$ cat src/rtl/arb_pkg.sv
// Shared encodings for the instruction/data memory port arbiter.
package arb_pkg;

    typedef enum logic [1:0] {
        ST_IDLE  = 2'd0,
        ST_DATA  = 2'd1,
        ST_FETCH = 2'd2
    } state_t;

    // Wide enough for any supported DW; sliced to DW/8 where used.
    localparam int                    BE_MAX_W = 64;
    localparam logic [BE_MAX_W-1:0]   BE_ALL   = '1;

endpackage

$ cat src/rtl/mem_port_arbiter_if.sv
// Requester and memory-bus signals of the fetch/LSU memory port arbiter.
// The master modport is the arbiter's view (it masters the memory bus); slave is the environment's.
interface mem_port_arbiter_if #(
    parameter int AW = 32,
    parameter int DW = 32
);
    localparam int BW = DW / 8;

    logic          if_req;
    logic [AW-1:0] if_addr;
    logic          if_gnt;
    logic          if_rvalid;
    logic [DW-1:0] if_rdata;

    logic          d_req;
    logic          d_we;
    logic [AW-1:0] d_addr;
    logic [DW-1:0] d_wdata;
    logic [BW-1:0] d_be;
    logic          d_gnt;
    logic          d_rvalid;
    logic [DW-1:0] d_rdata;

    logic          bus_req;
    logic          bus_we;
    logic [AW-1:0] bus_addr;
    logic [DW-1:0] bus_wdata;
    logic [BW-1:0] bus_be;
    logic          bus_ack;
    logic [DW-1:0] bus_rdata;

    logic          stall;
    logic          err;

    modport master (
        input  if_req, if_addr, d_req, d_we, d_addr, d_wdata, d_be, bus_ack, bus_rdata,
        output if_gnt, if_rvalid, if_rdata, d_gnt, d_rvalid, d_rdata,
               bus_req, bus_we, bus_addr, bus_wdata, bus_be, stall, err
    );

    modport slave (
        output if_req, if_addr, d_req, d_we, d_addr, d_wdata, d_be, bus_ack, bus_rdata,
        input  if_gnt, if_rvalid, if_rdata, d_gnt, d_rvalid, d_rdata,
               bus_req, bus_we, bus_addr, bus_wdata, bus_be, stall, err
    );

endinterface

$ cat src/rtl/arb_timeout_ctr.sv
// Wait-cycle counter for an outstanding bus transaction; expired fires on the
// TIMEOUT-th cycle spent waiting for bus_ack. Used only when ARB_TIMEOUT_EN is defined.
module arb_timeout_ctr #(
    parameter int TIMEOUT = 255
) (
    input  logic clk,
    input  logic rst,
    input  logic clr,
    input  logic run,
    output logic expired
);
    localparam int CW = (TIMEOUT > 1) ? $clog2(TIMEOUT) : 1;
    localparam logic [CW-1:0] LAST = CW'(TIMEOUT - 1);

    logic [CW-1:0] r_cnt;

    assign expired = run && (r_cnt == LAST);

    always_ff @(posedge clk or negedge rst) begin
        if (!rst) begin
            r_cnt <= '0;
        end else if (clr) begin
            r_cnt <= '0;
        end else if (run && (r_cnt != LAST)) begin
            r_cnt <= r_cnt + 1'b1;
        end
    end

endmodule

$ cat src/rtl/mem_port_arbiter.sv
// Single-ported memory bus shared between instruction fetch and load/store, one transaction
// outstanding. Optional bus_ack timeout with sticky err is built when ARB_TIMEOUT_EN is defined.
module mem_port_arbiter
    import arb_pkg::*;
#(
    parameter int AW      = 32,
    parameter int DW      = 32,
    parameter int TIMEOUT = 255
) (
    input  logic               clk,
    input  logic               rst,
    mem_port_arbiter_if.master bus
);
    localparam int BW = DW / 8;

    state_t        r_state;
    logic          r_last_was_data;
    logic          r_bus_req;
    logic          r_bus_we;
    logic [AW-1:0] r_bus_addr;
    logic [DW-1:0] r_bus_wdata;
    logic [BW-1:0] r_bus_be;
    logic          r_if_rvalid;
    logic          r_d_rvalid;
    logic [DW-1:0] r_if_rdata;
    logic [DW-1:0] r_d_rdata;

    logic          w_idle;
    logic          w_busy;
    logic          w_d_gnt;
    logic          w_if_gnt;
    logic          w_done;
    logic          w_expired;

    // Grants are combinational, so they are masked while reset holds the outputs at zero.
    assign w_idle   = rst && (r_state == ST_IDLE);
    assign w_busy   = (r_state != ST_IDLE);
    assign w_d_gnt  = w_idle && bus.d_req && (!bus.if_req || !r_last_was_data);
    assign w_if_gnt = w_idle && bus.if_req && !w_d_gnt;
    assign w_done   = bus.bus_ack || w_expired;

`ifdef ARB_TIMEOUT_EN
    logic r_err;

    arb_timeout_ctr #(
        .TIMEOUT (TIMEOUT)
    ) u_timeout (
        .clk     (clk),
        .rst     (rst),
        .clr     (w_d_gnt || w_if_gnt),
        .run     (w_busy),
        .expired (w_expired)
    );

    always_ff @(posedge clk or negedge rst) begin
        if (!rst) begin
            r_err <= 1'b0;
        end else if (w_expired && !bus.bus_ack) begin
            r_err <= 1'b1;
        end
    end

    assign bus.err = r_err;
`else
    assign w_expired = 1'b0;
    assign bus.err   = 1'b0;
`endif

    always_ff @(posedge clk or negedge rst) begin
        if (!rst) begin
            r_state         <= ST_IDLE;
            r_last_was_data <= 1'b0;
            r_bus_req       <= 1'b0;
            r_bus_we        <= 1'b0;
            r_bus_addr      <= '0;
            r_bus_wdata     <= '0;
            r_bus_be        <= '0;
            r_if_rvalid     <= 1'b0;
            r_d_rvalid      <= 1'b0;
            r_if_rdata      <= '0;
            r_d_rdata       <= '0;
        end else begin
            r_if_rvalid <= 1'b0;
            r_d_rvalid  <= 1'b0;
            case (r_state)
                ST_IDLE: begin
                    if (w_d_gnt) begin
                        r_bus_req   <= 1'b1;
                        r_bus_we    <= bus.d_we;
                        r_bus_addr  <= bus.d_addr;
                        r_bus_wdata <= bus.d_wdata;
                        r_bus_be    <= bus.d_be;
                        r_state     <= ST_DATA;
                    end else if (w_if_gnt) begin
                        r_bus_req   <= 1'b1;
                        r_bus_we    <= 1'b0;
                        r_bus_addr  <= bus.if_addr;
                        r_bus_wdata <= '0;
                        r_bus_be    <= BE_ALL[BW-1:0];
                        r_state     <= ST_FETCH;
                    end
                end
                ST_DATA: begin
                    if (w_done) begin
                        r_bus_req       <= 1'b0;
                        r_d_rvalid      <= 1'b1;
                        // Stores and aborted transactions return zero.
                        r_d_rdata       <= (bus.bus_ack && !r_bus_we) ? bus.bus_rdata : '0;
                        r_last_was_data <= 1'b1;
                        r_state         <= ST_IDLE;
                    end
                end
                ST_FETCH: begin
                    if (w_done) begin
                        r_bus_req       <= 1'b0;
                        r_if_rvalid     <= 1'b1;
                        r_if_rdata      <= bus.bus_ack ? bus.bus_rdata : '0;
                        r_last_was_data <= 1'b0;
                        r_state         <= ST_IDLE;
                    end
                end
                default: begin
                    r_bus_req <= 1'b0;
                    r_state   <= ST_IDLE;
                end
            endcase
        end
    end

    assign bus.if_gnt    = w_if_gnt;
    assign bus.d_gnt     = w_d_gnt;
    assign bus.if_rvalid = r_if_rvalid;
    assign bus.if_rdata  = r_if_rdata;
    assign bus.d_rvalid  = r_d_rvalid;
    assign bus.d_rdata   = r_d_rdata;
    assign bus.bus_req   = r_bus_req;
    assign bus.bus_we    = r_bus_we;
    assign bus.bus_addr  = r_bus_addr;
    assign bus.bus_wdata = r_bus_wdata;
    assign bus.bus_be    = r_bus_be;
    assign bus.stall     = w_busy;

endmodule
$ cat src/flat_wrapper.sv
// flat-port wrapper written by rule: the top's interface ports become plain ports
module mem_port_arbiter_flat import arb_pkg::*;
#(
    parameter int AW      = 32,
    parameter int DW      = 32,
    parameter int TIMEOUT = 255
)
  (clk, rst, bus_if_req, bus_if_addr, bus_d_req, bus_d_we, bus_d_addr, bus_d_wdata, bus_d_be, bus_bus_ack, bus_bus_rdata, bus_if_gnt, bus_if_rvalid, bus_if_rdata, bus_d_gnt, bus_d_rvalid, bus_d_rdata, bus_bus_req, bus_bus_we, bus_bus_addr, bus_bus_wdata, bus_bus_be, bus_stall, bus_err);
  mem_port_arbiter_if #(.AW(AW), .DW(DW)) bus_i ();
  input  logic clk;
  input  logic rst;
  input wire logic [$bits(bus_i.if_req)-1:0] bus_if_req;
  input wire logic [$bits(bus_i.if_addr)-1:0] bus_if_addr;
  input wire logic [$bits(bus_i.d_req)-1:0] bus_d_req;
  input wire logic [$bits(bus_i.d_we)-1:0] bus_d_we;
  input wire logic [$bits(bus_i.d_addr)-1:0] bus_d_addr;
  input wire logic [$bits(bus_i.d_wdata)-1:0] bus_d_wdata;
  input wire logic [$bits(bus_i.d_be)-1:0] bus_d_be;
  input wire logic [$bits(bus_i.bus_ack)-1:0] bus_bus_ack;
  input wire logic [$bits(bus_i.bus_rdata)-1:0] bus_bus_rdata;
  output wire logic [$bits(bus_i.if_gnt)-1:0] bus_if_gnt;
  output wire logic [$bits(bus_i.if_rvalid)-1:0] bus_if_rvalid;
  output wire logic [$bits(bus_i.if_rdata)-1:0] bus_if_rdata;
  output wire logic [$bits(bus_i.d_gnt)-1:0] bus_d_gnt;
  output wire logic [$bits(bus_i.d_rvalid)-1:0] bus_d_rvalid;
  output wire logic [$bits(bus_i.d_rdata)-1:0] bus_d_rdata;
  output wire logic [$bits(bus_i.bus_req)-1:0] bus_bus_req;
  output wire logic [$bits(bus_i.bus_we)-1:0] bus_bus_we;
  output wire logic [$bits(bus_i.bus_addr)-1:0] bus_bus_addr;
  output wire logic [$bits(bus_i.bus_wdata)-1:0] bus_bus_wdata;
  output wire logic [$bits(bus_i.bus_be)-1:0] bus_bus_be;
  output wire logic [$bits(bus_i.stall)-1:0] bus_stall;
  output wire logic [$bits(bus_i.err)-1:0] bus_err;
  assign bus_i.if_req = bus_if_req;
  assign bus_i.if_addr = bus_if_addr;
  assign bus_i.d_req = bus_d_req;
  assign bus_i.d_we = bus_d_we;
  assign bus_i.d_addr = bus_d_addr;
  assign bus_i.d_wdata = bus_d_wdata;
  assign bus_i.d_be = bus_d_be;
  assign bus_i.bus_ack = bus_bus_ack;
  assign bus_i.bus_rdata = bus_bus_rdata;
  assign bus_if_gnt = bus_i.if_gnt;
  assign bus_if_rvalid = bus_i.if_rvalid;
  assign bus_if_rdata = bus_i.if_rdata;
  assign bus_d_gnt = bus_i.d_gnt;
  assign bus_d_rvalid = bus_i.d_rvalid;
  assign bus_d_rdata = bus_i.d_rdata;
  assign bus_bus_req = bus_i.bus_req;
  assign bus_bus_we = bus_i.bus_we;
  assign bus_bus_addr = bus_i.bus_addr;
  assign bus_bus_wdata = bus_i.bus_wdata;
  assign bus_bus_be = bus_i.bus_be;
  assign bus_stall = bus_i.stall;
  assign bus_err = bus_i.err;
  mem_port_arbiter #(.AW(AW), .DW(DW), .TIMEOUT(TIMEOUT)) u_core (.clk(clk), .rst(rst), .bus(bus_i));
endmodule
$ cat config.mk
export PLATFORM = asap7
export DESIGN_NAME = mem_port_arbiter_flat
export DESIGN_NICKNAME = d
export VERILOG_FILES = /design/src/rtl/arb_pkg.sv /design/src/rtl/mem_port_arbiter_if.sv /design/src/rtl/arb_timeout_ctr.sv /design/src/rtl/mem_port_arbiter.sv /design/src/flat_wrapper.sv
export SDC_FILE = /design/constraint.sdc
export NUM_CORES = 1
export LEC_CHECK = 0
export ABC_CLOCK_PERIOD_IN_PS = 490
export CAP_MARGIN = 20
export CORE_ASPECT_RATIO = 0.75
export CORE_MARGIN = 1.5
export CORE_UTILIZATION = 54
export CORNER = BC
export DETAILED_ROUTE_END_ITERATION = 6
export DONT_BUFFER_PORTS = 1
export PLACE_DENSITY_LB_ADDON = 0.1
export SYNTH_ARGS = -nofsm -noshare
export SYNTH_HDL_FRONTEND = slang
export SYNTH_SLANG_ARGS = --single-unit
$ cat constraint.sdc
# times in ps, capacitances in fF
create_clock -name clk -period 490 [get_ports clk]
set_input_delay 98 -clock clk [delete_from_list [all_inputs] [get_ports clk]]
set_output_delay 98 -clock clk [all_outputs]
set_load 1 [all_outputs]
# Word-level counts from Yosys, hierarchy flattened

Index checks and enable logic that the tools add are counted.

Reduce and logical (&&, ||, !) cells: 21
Multiplexer cells: 22
Eq/ne operators: 6

Operators by type and width:

| cell               | count |
|---|---|
| $mux 32            | 5 |
| $mux 1             | 9 |
| $mux 4             | 2 |
| $reduce_and 2->1   | 4 |
| $logic_and 1x1->1  | 6 |
| $mux 2             | 3 |
| $reduce_bool 2->1  | 3 |
| $logic_not 1->1    | 4 |
| $ne 2x2->1 const B | 2 |
| $pmux 1 s2         | 2 |
| $pmux 2 s2         | 1 |
| $ne 3x2->1 const B | 1 |
| $reduce_and 3->1   | 1 |
| $eq 2x1->1 const B | 1 |
| $eq 2x2->1 const B | 1 |
| $logic_not 2->1    | 1 |
| $ne 2x1->1 const B | 1 |
| $reduce_or 2->1    | 1 |
| $logic_or 1x1->1   | 1 |

Output and inout bits: 140
Input bits: 138
Flip-flop bits (word level): 139

# Depth between registers and ports, before layout

Gate-level depths: netlist of run 1.

Word-level depth: 9
Mapped depth: 8

# Worst setup path after synthesis of run 1

Ideal clock, no wire load.

Path kind: input port to output port
Start point: in rst
End point: out bus_if_gnt
Stages on the path: 5
Setup slack: 196.8 ps
Data arrival time: 195.2 ps
Required time: 392.0 ps
Cells stage by stage: AND3x1 OA21x2 BUFx2 BUFx2 AND2x2

Word-level cells in the longest chain between the ends: 5

RTL lines:

| what                            | RTL line               | source |
|---|---|---|
| start, declared                 | flat_wrapper.sv:11     | `input logic rst;` |
| $logic_and 1x1->1 (*)           | mem_port_arbiter.sv:36 | `assign w_idle = rst && (r_state == ST_IDLE);` |
| $logic_and 1x1->1 (2 in series) | mem_port_arbiter.sv:38 | `assign w_d_gnt = w_idle && bus.d_req && (!bus.if_req \|\| !r_last_was_data);` |
| $logic_not 1->1                 | mem_port_arbiter.sv:39 | `assign w_if_gnt = w_idle && bus.if_req && !w_d_gnt;` |
| $logic_and 1x1->1 (*)           | mem_port_arbiter.sv:39 |  |
| end, declared                   | flat_wrapper.sv:21     | `output wire logic [$bits(bus_i.if_gnt)-1:0] bus_if_gnt;` |

Every way passes the cells marked *; elsewhere a longest branch is shown, timed or not.

# Worst setup path after layout of run 1

Start point: in rst
End point: out bus_d_gnt

Word-level cells in the longest chain between the ends: 3

RTL lines:

| what                            | RTL line               | source |
|---|---|---|
| $logic_and 1x1->1               | mem_port_arbiter.sv:36 |  |
| $logic_and 1x1->1 (2 in series) | mem_port_arbiter.sv:38 |  |
| end, declared                   | flat_wrapper.sv:24     | `output wire logic [$bits(bus_i.d_gnt)-1:0] bus_d_gnt;` |

Every way passes these cells.

==> results of run 1 <==
-- routing by layer --
metal  vias up  part of all wire, %  GRT usage, %
M1        2008                    -             -
M2        3151                   32          20.5
M3         577                   39          16.7
M4         180                   17          6.94
M5           0                   11          6.02
M6           0                    0             0
M7           -                    0             0
-- flip-flops by register name (all words and copies together), names as in the netlist --
signal / count
u_core.r_state: 2
u_core.bus.d_rvalid: 1
u_core.bus.bus_wdata: 32
u_core.bus.if_rvalid: 1
u_core.bus.bus_addr: 32
u_core.bus.d_rdata: 32
u_core.bus.bus_be: 4
u_core.bus.bus_we: 1
u_core.r_last_was_data: 1
u_core.bus.bus_req: 1
u_core.bus.if_rdata: 32
-- metrics by stage --
stage / utilization [%] / total power, mW
floorplan: - / 1.25
global placement: 58.2 / 1.31
detailed placement: 58.2 / 1.31
CTS: 61.5 / 1.77
global route: 61.5 / 1.82
finish: 61.5 / 1.76
-- power groups by stage --
stage / Clock [mW] / Combinational (mW) / Sequential (mW)
2_1_floorplan: 0 / 0.490 / 0.760
3_3_place_gp: 0 / 0.526 / 0.779
3_5_place_dp: 0 / 0.532 / 0.780
4_1_cts: 0.466 / 0.534 / 0.771
5_1_grt: 0.480 / 0.560 / 0.779
6_report: 0.462 / 0.529 / 0.770
-- kinds of logic (layout without fill, tap and decap cells) --
family | after synthesis | count (layout)
buffers and inverters | 184 | 179
adder cells (fa/ha/maj) | 1 | 1
AND/OR/NAND/NOR | 104 | 104
flip-flops | 139 | 139
other | 2 | 140
AO/OA/AOI/OAI | 171 | 171
-- path summary, 6_finish.rpt --
kind | start | to | slack (ps) | cells after the start
max in group asynchronous | rst | u_core.bus.bus_addr[0] | 412 | 0
min in group clk | bus_d_wdata[11] | u_core.bus.bus_wdata[11] | 36 | 1
min reg2reg | u_core.bus.bus_wdata[11] | u_core.bus.bus_wdata[11] | 50 | 2
min | rst | u_core.bus.if_rdata[22] | 19 | 0
max | rst | bus_d_gnt | 95 | 3
max reg2reg | u_core.r_state[0] | u_core.bus.bus_addr[28] | 172 | 6
-- placed cells by master (no fill, tap or decap), types with 2 or more instances in the layout --
cell,n
INVx1,142
DFFASRHQNx1,139
TIEHIx1,139
AO21x1,97
AND2x2,63
OA22x2,36
AND3x1,33
AO22x1,33
BUFx10,16
BUFx12,6
INVx4,5
INVx2,3
OA21x2,3
BUFx2,3
NAND2x1,2
OR3x2,2
OR2x2,2
BUFx3,2
-- cell type report --
class	count	area [um^2]	share of cell area [%]
flip-flops and latches	139	52.7	51.9
multi-input cells	276	28.2	27.8
inverters	145	6.39	6.29
tie cells	140	6.12	6.03
clock buffers	26	4.99	4.91
well taps	82	2.39	2.36
clock inverters	6	0.539	0.532
repair buffers	2	0.175	0.172
==> flow_metrics.env, run 1 <==
export IMPL_synth_avg_cell_area_um2=0.151
export IMPL_postCtsSetupBuffers=0
export IMPL_synth_xor_area_share_pct=0
export IMPL_vias=5916
export IMPL_synth_simple_area_share_pct=10.3
export IMPL_slew_headroom_pct=40.1
export IMPL_initialDrtViolationCount=161
export IMPL_start_util_pct=54.9
export IMPL_placed_cell_area_um2=96.0
export IMPL_p_clk_share_pct=26.2
export IMPL_grt_pass1_vias=5283
export IMPL_fmax_mhz=2530
export IMPL_netlist_top_cells_area="DFFASRHQNx1, AO21x1, INVx1"
export IMPL_ys_seq_area_share_pct=58.2
export IMPL_finalWorstPathRequiredPeriod_ps=395
export IMPL_yosys_warnings=1
export IMPL_crit_arrival_ps=297
export IMPL_gp_congestion=0.552
export IMPL_worstMarginPinSlew_ps=192
export IMPL_grt_pass1_wl_um=3120
export IMPL_ys_ff_latch=139
export IMPL_placementRows=41
export IMPL_hold_buffers=0
export IMPL_wire_per_inst_um=2.64
export IMPL_grt_ovfl_total=0
export IMPL_fin_hold_ws_ps=19.2
export IMPL_ir_drop_mv=5.36
export IMPL_core_um2=165
export IMPL_swShare_pct=31.2
export IMPL_tns_ps=0
export IMPL_synth_comb_area_leader="compound AO/OA/AOI/OAI gates"
export IMPL_hold_viol=0
export IMPL_cap_violations=0
export IMPL_critPathMaxFanout=141
export IMPL_wl_m3_um=847
export IMPL_clk_pin_slew_worst_paths_ps=12
export IMPL_syn_cell_area_um2=90.6
export IMPL_clk_path_buf_depth=2
export IMPL_wl_m4_um=375
export IMPL_drv_slew=0
export IMPL_routed_wl_um=2150
export IMPL_wirelength_m2_um=698
export IMPL_synth_compound_area_share_pct=20.7
export IMPL_instances_no_fill=816
export IMPL_die_area_um2=255
export IMPL_cpPeakStageDelay_ps=63
export IMPL_final_area_um2=101
export IMPL_root_buffer="BUFx4"
export IMPL_ant_nets=0
export IMPL_port_buffer_count=0
export IMPL_placedCellCount=784
export IMPL_cts_buffers=17
export IMPL_synth_top_area_share_pct=58.2
export IMPL_grt_usage_pct=9.95
export IMPL_hold_path_class="in2async"
export IMPL_pin_count=278
export IMPL_ys_top_cells_by_count="INVx1, DFFASRHQNx1, AO21x1"
export IMPL_dp_slack_ps=121
export IMPL_areaGrowthSynthToFinish_pct=12.0
export IMPL_period_share_pct=80.6
export IMPL_rsz0062_at_grt="false"
export IMPL_setup_ws_ps=95.3
export IMPL_p_leak_nw=42.1
export IMPL_die_w_um=18.0
export IMPL_status="finished clean"
export IMPL_worstSetupStartpointType="primary input"
export IMPL_synthCells=601
export IMPL_drt_pass1_iterations=4
export IMPL_grt_max_degree=142
export IMPL_synth_distinct_cells=23
export IMPL_synth_most_common_cell="INVx1"
export IMPL_finClkSkew_ps=3.24
export IMPL_vias_per_cell=7.25
export IMPL_diodes=0
export IMPL_required_ps=392
export IMPL_p_sw_mw=0.549
export IMPL_drc=0
export IMPL_clkLatencyLatePin_ps=61
export IMPL_synth_adder_area_share_pct=0.145
export IMPL_post_dp_hpwl_um=1570
export IMPL_p_int_mw=1.21
export IMPL_worstSetupPathType="in2out"
export IMPL_cts_max_level=4
export IMPL_crit_family="compound AO/OA/AOI/OAI gates"
export IMPL_worst_path_buf_inv=1
export IMPL_numClockSinks=139
export IMPL_fillers=887
export IMPL_power_frac_comb_pct=30.0
export IMPL_synth_ff_type="DFFASRHQNx1"
export IMPL_end_kind="output port"
export IMPL_async_reset_ff_share_pct=100
export IMPL_fin_nets=859
export IMPL_crit_path_cell_trace="NAND3x2, AO211x2, INVx2"
export IMPL_die_h_um=14.2
export IMPL_drive_above_1_share_pct=19.9
export IMPL_synth_area_leader_cell="DFFASRHQNx1"
export IMPL_power_density_nw_per_um2=17400
export IMPL_p_seq_share_pct=43.7
export IMPL_cts_resized=0
export IMPL_slowest_stage="AO211x2"
export IMPL_setup_viol=0
export IMPL_cts_tree="done"
No activity file was read; power rests on OpenSTA's default activity.
==> run 2, diff against run 1 <==
--- a/config.mk
+++ b/config.mk
@@ -5,7 +5,8 @@
 export SDC_FILE = /design/constraint.sdc
 export NUM_CORES = 1
 export LEC_CHECK = 0
-export ABC_CLOCK_PERIOD_IN_PS = 490
+export ABC_AREA = 1
+export ABC_CLOCK_PERIOD_IN_PS = 340
 export CAP_MARGIN = 20
 export CORE_ASPECT_RATIO = 0.75
 export CORE_MARGIN = 1.5
==> constraint.sdc (replaced) <==
# times in ps, capacitances in fF
create_clock -name clk -period 340 [get_ports clk]
set_input_delay 68 -clock clk [delete_from_list [all_inputs] [get_ports clk]]
set_output_delay 68 -clock clk [all_outputs]
set_load 1 [all_outputs]
==> flow_metrics.env, run 2 <==
export IMPL_syn_cell_area_um2=95.4
export IMPL_fillers=909
export IMPL_synth_comb_area_leader="compound AO/OA/AOI/OAI gates"
export IMPL_die_h_um=14.5
export IMPL_worstSetupStartpointType="flip-flop"
export IMPL_vias=6137
export IMPL_grt_pass1_wl_um=3210
export IMPL_areaGrowthSynthToFinish_pct=12.2
export IMPL_period_share_pct=80.5
export IMPL_drt_pass1_iterations=3
export IMPL_wl_m4_um=352
export IMPL_ys_ff_latch=139
export IMPL_critPathMaxFanout=16
export IMPL_drc=0
export IMPL_initialDrtViolationCount=203
export IMPL_worstSetupPathType="reg2out"
export IMPL_clkLatencyLatePin_ps=62
export IMPL_clk_pin_slew_worst_paths_ps=14
export IMPL_ir_drop_mv=13.7
export IMPL_port_buffer_count=0
export IMPL_root_buffer="BUFx4"
export IMPL_grt_ovfl_total=0
export IMPL_finalWorstPathRequiredPeriod_ps=274
export IMPL_p_leak_nw=40.8
export IMPL_gp_congestion=0.554
export IMPL_pin_count=278
export IMPL_numClockSinks=139
export IMPL_synth_compound_area_share_pct=22.0
export IMPL_clk_path_buf_depth=2
export IMPL_setup_ws_ps=66.4
export IMPL_die_w_um=18.4
export IMPL_die_area_um2=266
export IMPL_rsz0062_at_grt="false"
export IMPL_grt_max_degree=97
export IMPL_grt_usage_pct=9.64
export IMPL_ys_seq_area_share_pct=55.2
export IMPL_diodes=0
export IMPL_instances_no_fill=875
export IMPL_synth_xor_area_share_pct=0
export IMPL_ant_nets=0
export IMPL_required_ps=272
export IMPL_synth_distinct_cells=22
export IMPL_fin_nets=916
export IMPL_final_cell_mix="INVx1, DFFASRHQNx1, TIEHIx1"
export IMPL_synth_adder_area_share_pct=0
export IMPL_netlist_top_cells_area="DFFASRHQNx1, INVx1, NOR2x1"
export IMPL_drive_above_1_share_pct=6.57
export IMPL_hold_viol=0
export IMPL_postCtsSetupBuffers=0
export IMPL_tns_ps=0
export IMPL_worstMarginPinSlew_ps=172
export IMPL_yosys_warnings=1
export IMPL_setup_viol=0
export IMPL_cap_violations=0
export IMPL_dp_slack_ps=83.2
export IMPL_grt_pass1_vias=5655
export IMPL_cts_max_level=4
export IMPL_cts_tree="done"
export IMPL_synthCells=643
export IMPL_layout_commonest_cell="INVx1"
export IMPL_synth_most_common_cell="INVx1"
export IMPL_synth_area_leader_cell="DFFASRHQNx1"
export IMPL_routed_wl_um=2160
export IMPL_synth_simple_area_share_pct=10.8
export IMPL_finClkSkew_ps=3.37
export IMPL_synth_top_area_share_pct=55.2
export IMPL_placedCellCount=838
export IMPL_wl_m3_um=865
export IMPL_cts_buffers=17
export IMPL_synth_avg_cell_area_um2=0.148
export IMPL_slew_headroom_pct=46.3
export IMPL_status="finished clean"
export IMPL_power_density_nw_per_um2=25300
export IMPL_hold_path_class="in2reg"
export IMPL_fin_hold_ws_ps=4.15
export IMPL_placementRows=42
export IMPL_wirelength_m2_um=719
export IMPL_async_reset_ff_share_pct=100
export IMPL_post_dp_hpwl_um=1620
export IMPL_fmax_mhz=3660
export IMPL_crit_arrival_ps=206
export IMPL_end_kind="output port"
export IMPL_ys_top_cells_by_count="INVx1, DFFASRHQNx1, NOR2x1"
export IMPL_start_util_pct=54.9
export IMPL_vias_per_cell=7.01
export IMPL_drv_slew=0
export IMPL_synth_ff_type="DFFASRHQNx1"
export IMPL_wire_per_inst_um=2.46
export IMPL_core_um2=174
[run 2: changes by cell type after synthesis, sizes merged, moves of 35 or more]
cell	before	now
NAND2	2	39
OA22	36	0
NOR2	0	70
INV	145	180
AO21	97	34
AND2	63	0
AOI21	0	36
OAI21	0	36
[run 2: area by class of cell]
| cell class | count | area, um^2 | share of cell area (%) |
|---|---|---|---|
| clock inverter | 14 | 1.76 | 1.65 |
| clock buffer | 18 | 3.54 | 3.31 |
| sequential | 139 | 52.7 | 49.2 |
| multi-input combinational | 287 | 31.3 | 29.2 |
| inverter | 180 | 7.89 | 7.36 |
| timing repair buffer | 13 | 1.34 | 1.25 |
| tie | 140 | 6.12 | 5.72 |
| tap | 84 | 2.45 | 2.29 |
[run 2: per-layer routing]
layer	global-route usage, %	vias up	part of all wire, %
M1	-	2100	-
M4	6.72	179	16
M6	0.207	0	0.23
M3	15.8	580	40
M2	20.4	3276	33
M7	0	-	0
M5	5.37	2	9.9
[run 2: kinds of logic (layout without fill, tap and decap cells)]
group	count (synthesis)	after routing
buffers and inverters	215	225
AO/OA/AOI/OAI	175	175
flip-flops	139	139
AND/OR/NAND/NOR	112	112
other	2	140
[run 2: per-stage QoR]
step           power (mW)  cell area, um^2  util (%)
2_1_floorplan        2.02              101         -
4_1_cts              2.73              107      61.5
3_5_place_dp         2.12              101      58.3
5_1_grt              2.82              107      61.6
3_3_place_gp         2.11              101      58.3
6_report             2.71              107      61.6
[run 2: timing repair]
item,in CTS,in global routing
setup endpoints to repair,0,0
hold endpoints to repair,96,3
hold buffers,2,3
[run 2: worst max-delay path, stage by stage (launching register included)]
cell and delay, ps:
DFFASRHQNx1 70, NAND3x2 29, NOR2x2 35
[run 2: path summary, 6_finish.rpt]
kind / startpoint / slack, ps / end / depth (start not counted)
min: bus_bus_rdata[13] / 4 / u_core.bus.d_rdata[13] / 1
min reg2reg: u_core.bus.bus_wdata[13] / 37 / u_core.bus.bus_wdata[13] / 1
max: u_core.r_state[0] / 66 / bus_d_gnt / 2
max in group asynchronous: rst / 273 / u_core.bus.bus_addr[8] / 1
min in group asynchronous: rst / 8 / u_core.bus.d_rdata[17] / 1
max reg2reg: u_core.r_state[0] / 107 / u_core.bus.if_rdata[1] / 5
[run 2: report_power, final]
| group | switching [mW] | internal, mW |
|---|---|---|
| clock | 0.280 | 0.319 |
| sequential | 0.178 | 1.02 |
| combinational | 0.578 | 0.339 |
==> run 3, diff against run 2 <==
--- a/config.mk
+++ b/config.mk
@@ -6,7 +6,7 @@
 export NUM_CORES = 1
 export LEC_CHECK = 0
 export ABC_AREA = 1
-export ABC_CLOCK_PERIOD_IN_PS = 340
+export ABC_CLOCK_PERIOD_IN_PS = 225
 export CAP_MARGIN = 20
 export CORE_ASPECT_RATIO = 0.75
 export CORE_MARGIN = 1.5
==> constraint.sdc (replaced) <==
# times in ps, capacitances in fF
create_clock -name clk -period 225 [get_ports clk]
set_input_delay 45 -clock clk [delete_from_list [all_inputs] [get_ports clk]]
set_output_delay 45 -clock clk [all_outputs]
set_load 1 [all_outputs]
==> flow_metrics.env, run 3 (same netlist as run 2, synthesis figures left out) <==
export IMPL_status="finished clean"
export IMPL_wire_per_inst_um=2.15
export IMPL_ir_drop_mv=20.0
export IMPL_cap_violations=0
export IMPL_fillers=798
export IMPL_cts_tree="done"
export IMPL_hold_viol=0
export IMPL_clkLatencyLatePin_ps=62
export IMPL_grt_usage_pct=10.5
export IMPL_clk_pin_slew_worst_paths_ps=12
export IMPL_die_h_um=14.5
export IMPL_vias_per_cell=6.46
export IMPL_critPathMaxFanout=7
export IMPL_grt_max_degree=140
export IMPL_worstSetupStartpointType="flip-flop"
export IMPL_fmax_mhz=4500
export IMPL_drv_slew=0
export IMPL_period_share_pct=98.7
export IMPL_hold_path_class="in2reg"
export IMPL_drive_above_1_share_pct=33.3
export IMPL_required_ps=180
export IMPL_drt_pass1_iterations=4
export IMPL_grt_pass1_wl_um=3580
export IMPL_final_cell_mix="BUFx2, INVx1, DFFASRHQNx1, TIEHIx1, NOR2x1"
export IMPL_cts_max_level=4
export IMPL_core_um2=174
export IMPL_fin_nets=1232
export IMPL_worstMarginPinSlew_ps=171
export IMPL_initialDrtViolationCount=224
export IMPL_diodes=0
export IMPL_end_kind="output port"
export IMPL_post_dp_hpwl_um=1640
export IMPL_power_density_nw_per_um2=35300
export IMPL_layout_commonest_cell="BUFx2"
export IMPL_worstSetupPathType="reg2out"
export IMPL_die_area_um2=266
export IMPL_crit_arrival_ps=177
export IMPL_numClockSinks=139
export IMPL_ant_nets=0
export IMPL_drc=0
export IMPL_setup_viol=0
export IMPL_cts_buffers=17
export IMPL_finalWorstPathRequiredPeriod_ps=222
export IMPL_grt_pass1_vias=6604
export IMPL_root_buffer="BUFx4"
export IMPL_die_w_um=18.4
export IMPL_vias=7699
export IMPL_slew_headroom_pct=46.7
export IMPL_gp_congestion=0.557
export IMPL_pin_count=278
export IMPL_clk_path_buf_depth=2
export IMPL_dp_slack_ps=12.5
export IMPL_p_leak_nw=57.3
export IMPL_p_total_mw=4.64
export IMPL_placementRows=42
export IMPL_routed_wl_um=2560
export IMPL_rsz0062_at_grt="true"
export IMPL_setup_ws_ps=3.01
export IMPL_port_buffer_count=0
export IMPL_areaGrowthSynthToFinish_pct=37.8
export IMPL_finClkSkew_ps=4.40
export IMPL_grt_ovfl_total=0
export IMPL_start_util_pct=54.9
[run 3: cell types whose count changed in the layout (fill, tap and decap cells not counted), moves of 4 or more]
| cell | previous run | this run |
|---|---|---|
| BUFx3 | 5 | 13 |
| BUFx2 | 4 | 306 |
| BUFx12 | 0 | 4 |
| BUFx6f | 3 | 7 |
| INVx5 | 6 | 2 |
[run 3: critical path, stage by stage (launching register included)]
cell	delay, ps
DFFASRHQNx1	55
NAND3x2	24
NOR2x2	15
BUFx12f	17
[run 3: power breakdown]
part | switching, mW | leakage [nW] | internal, mW
clock | 0.401 | 4.87 | 0.573
combinational | 1.03 | 36.6 | 0.830
sequential | 0.262 | 15.8 | 1.54
[run 3: stage by stage]
stage | hold slack, ps | utilization [%] | setup TNS (ps) | instances | instance area (um^2)
detailed placement | 36.0 | 58.8 | 0 | 846 | 102
global placement | 36.0 | 58.8 | 0 | 846 | 102
CTS | -16.9 | 69.8 | 0 | 1058 | 121
finish | 4.02 | 75.6 | 0 | 1191 | 131
floorplan | 28.1 | - | 0 | 781 | 101
global route | 1.56 | 75.6 | -3.37 | 1191 | 131
[run 3: path summary, 6_finish.rpt]
kind	start	to	slack (ps)	cells past startpoint
setup / recovery	u_core.r_state[1]	bus_d_gnt	3	3
hold / removal	bus_d_wdata[4]	u_core.bus.bus_wdata[4]	4	4
setup reg to reg	u_core.r_last_was_data	u_core.bus.bus_addr[29]	10	8
hold reg to reg	u_core.bus.bus_wdata[12]	u_core.bus.bus_wdata[12]	38	1
max in group asynchronous	rst	u_core.bus.d_rdata[12]	109	4
min in group asynchronous	rst	u_core.bus.d_rdata[31]	14	3
[run 3: layer usage]
| layer | part of all wire, % | vias up | wire (um) | GRT usage [%] |
|---|---|---|---|---|
| M1 | - | 2731 | - | - |
| M2 | 31 | 4008 | 783 | 23.0 |
| M3 | 47 | 784 | 1190 | 18.5 |
| M4 | 16 | 176 | 402 | 5.62 |
| M5 | 7.0 | 0 | 180 | 5.51 |
| M6 | 0 | 0 | 0 | 0 |
| M7 | 0 | - | 0 | 0 |
[run 3: layout make-up]
cell class | count | area [um^2] | area share (%)
flip-flops and latches | 139 | 52.7 | 40.1
multi-input cells | 287 | 31.4 | 23.9
repair buffers | 329 | 25.3 | 19.2
inverters | 180 | 7.89 | 6.00
tie cells | 140 | 6.12 | 4.66
clock buffers | 22 | 4.37 | 3.33
well taps | 84 | 2.45 | 1.86
clock inverters | 10 | 1.34 | 1.02
[run 3: repair_timing]
| item | in CTS | in global routing |
|---|---|---|
| setup endpoints to repair | 2 | 2 |
| hold endpoints to repair | 275 | 106 |
| cloned | 0 | 1 |
| setup buffers | 3 | 2 |
| hold buffers | 177 | 129 |
| pin swaps | 0 | 1 |
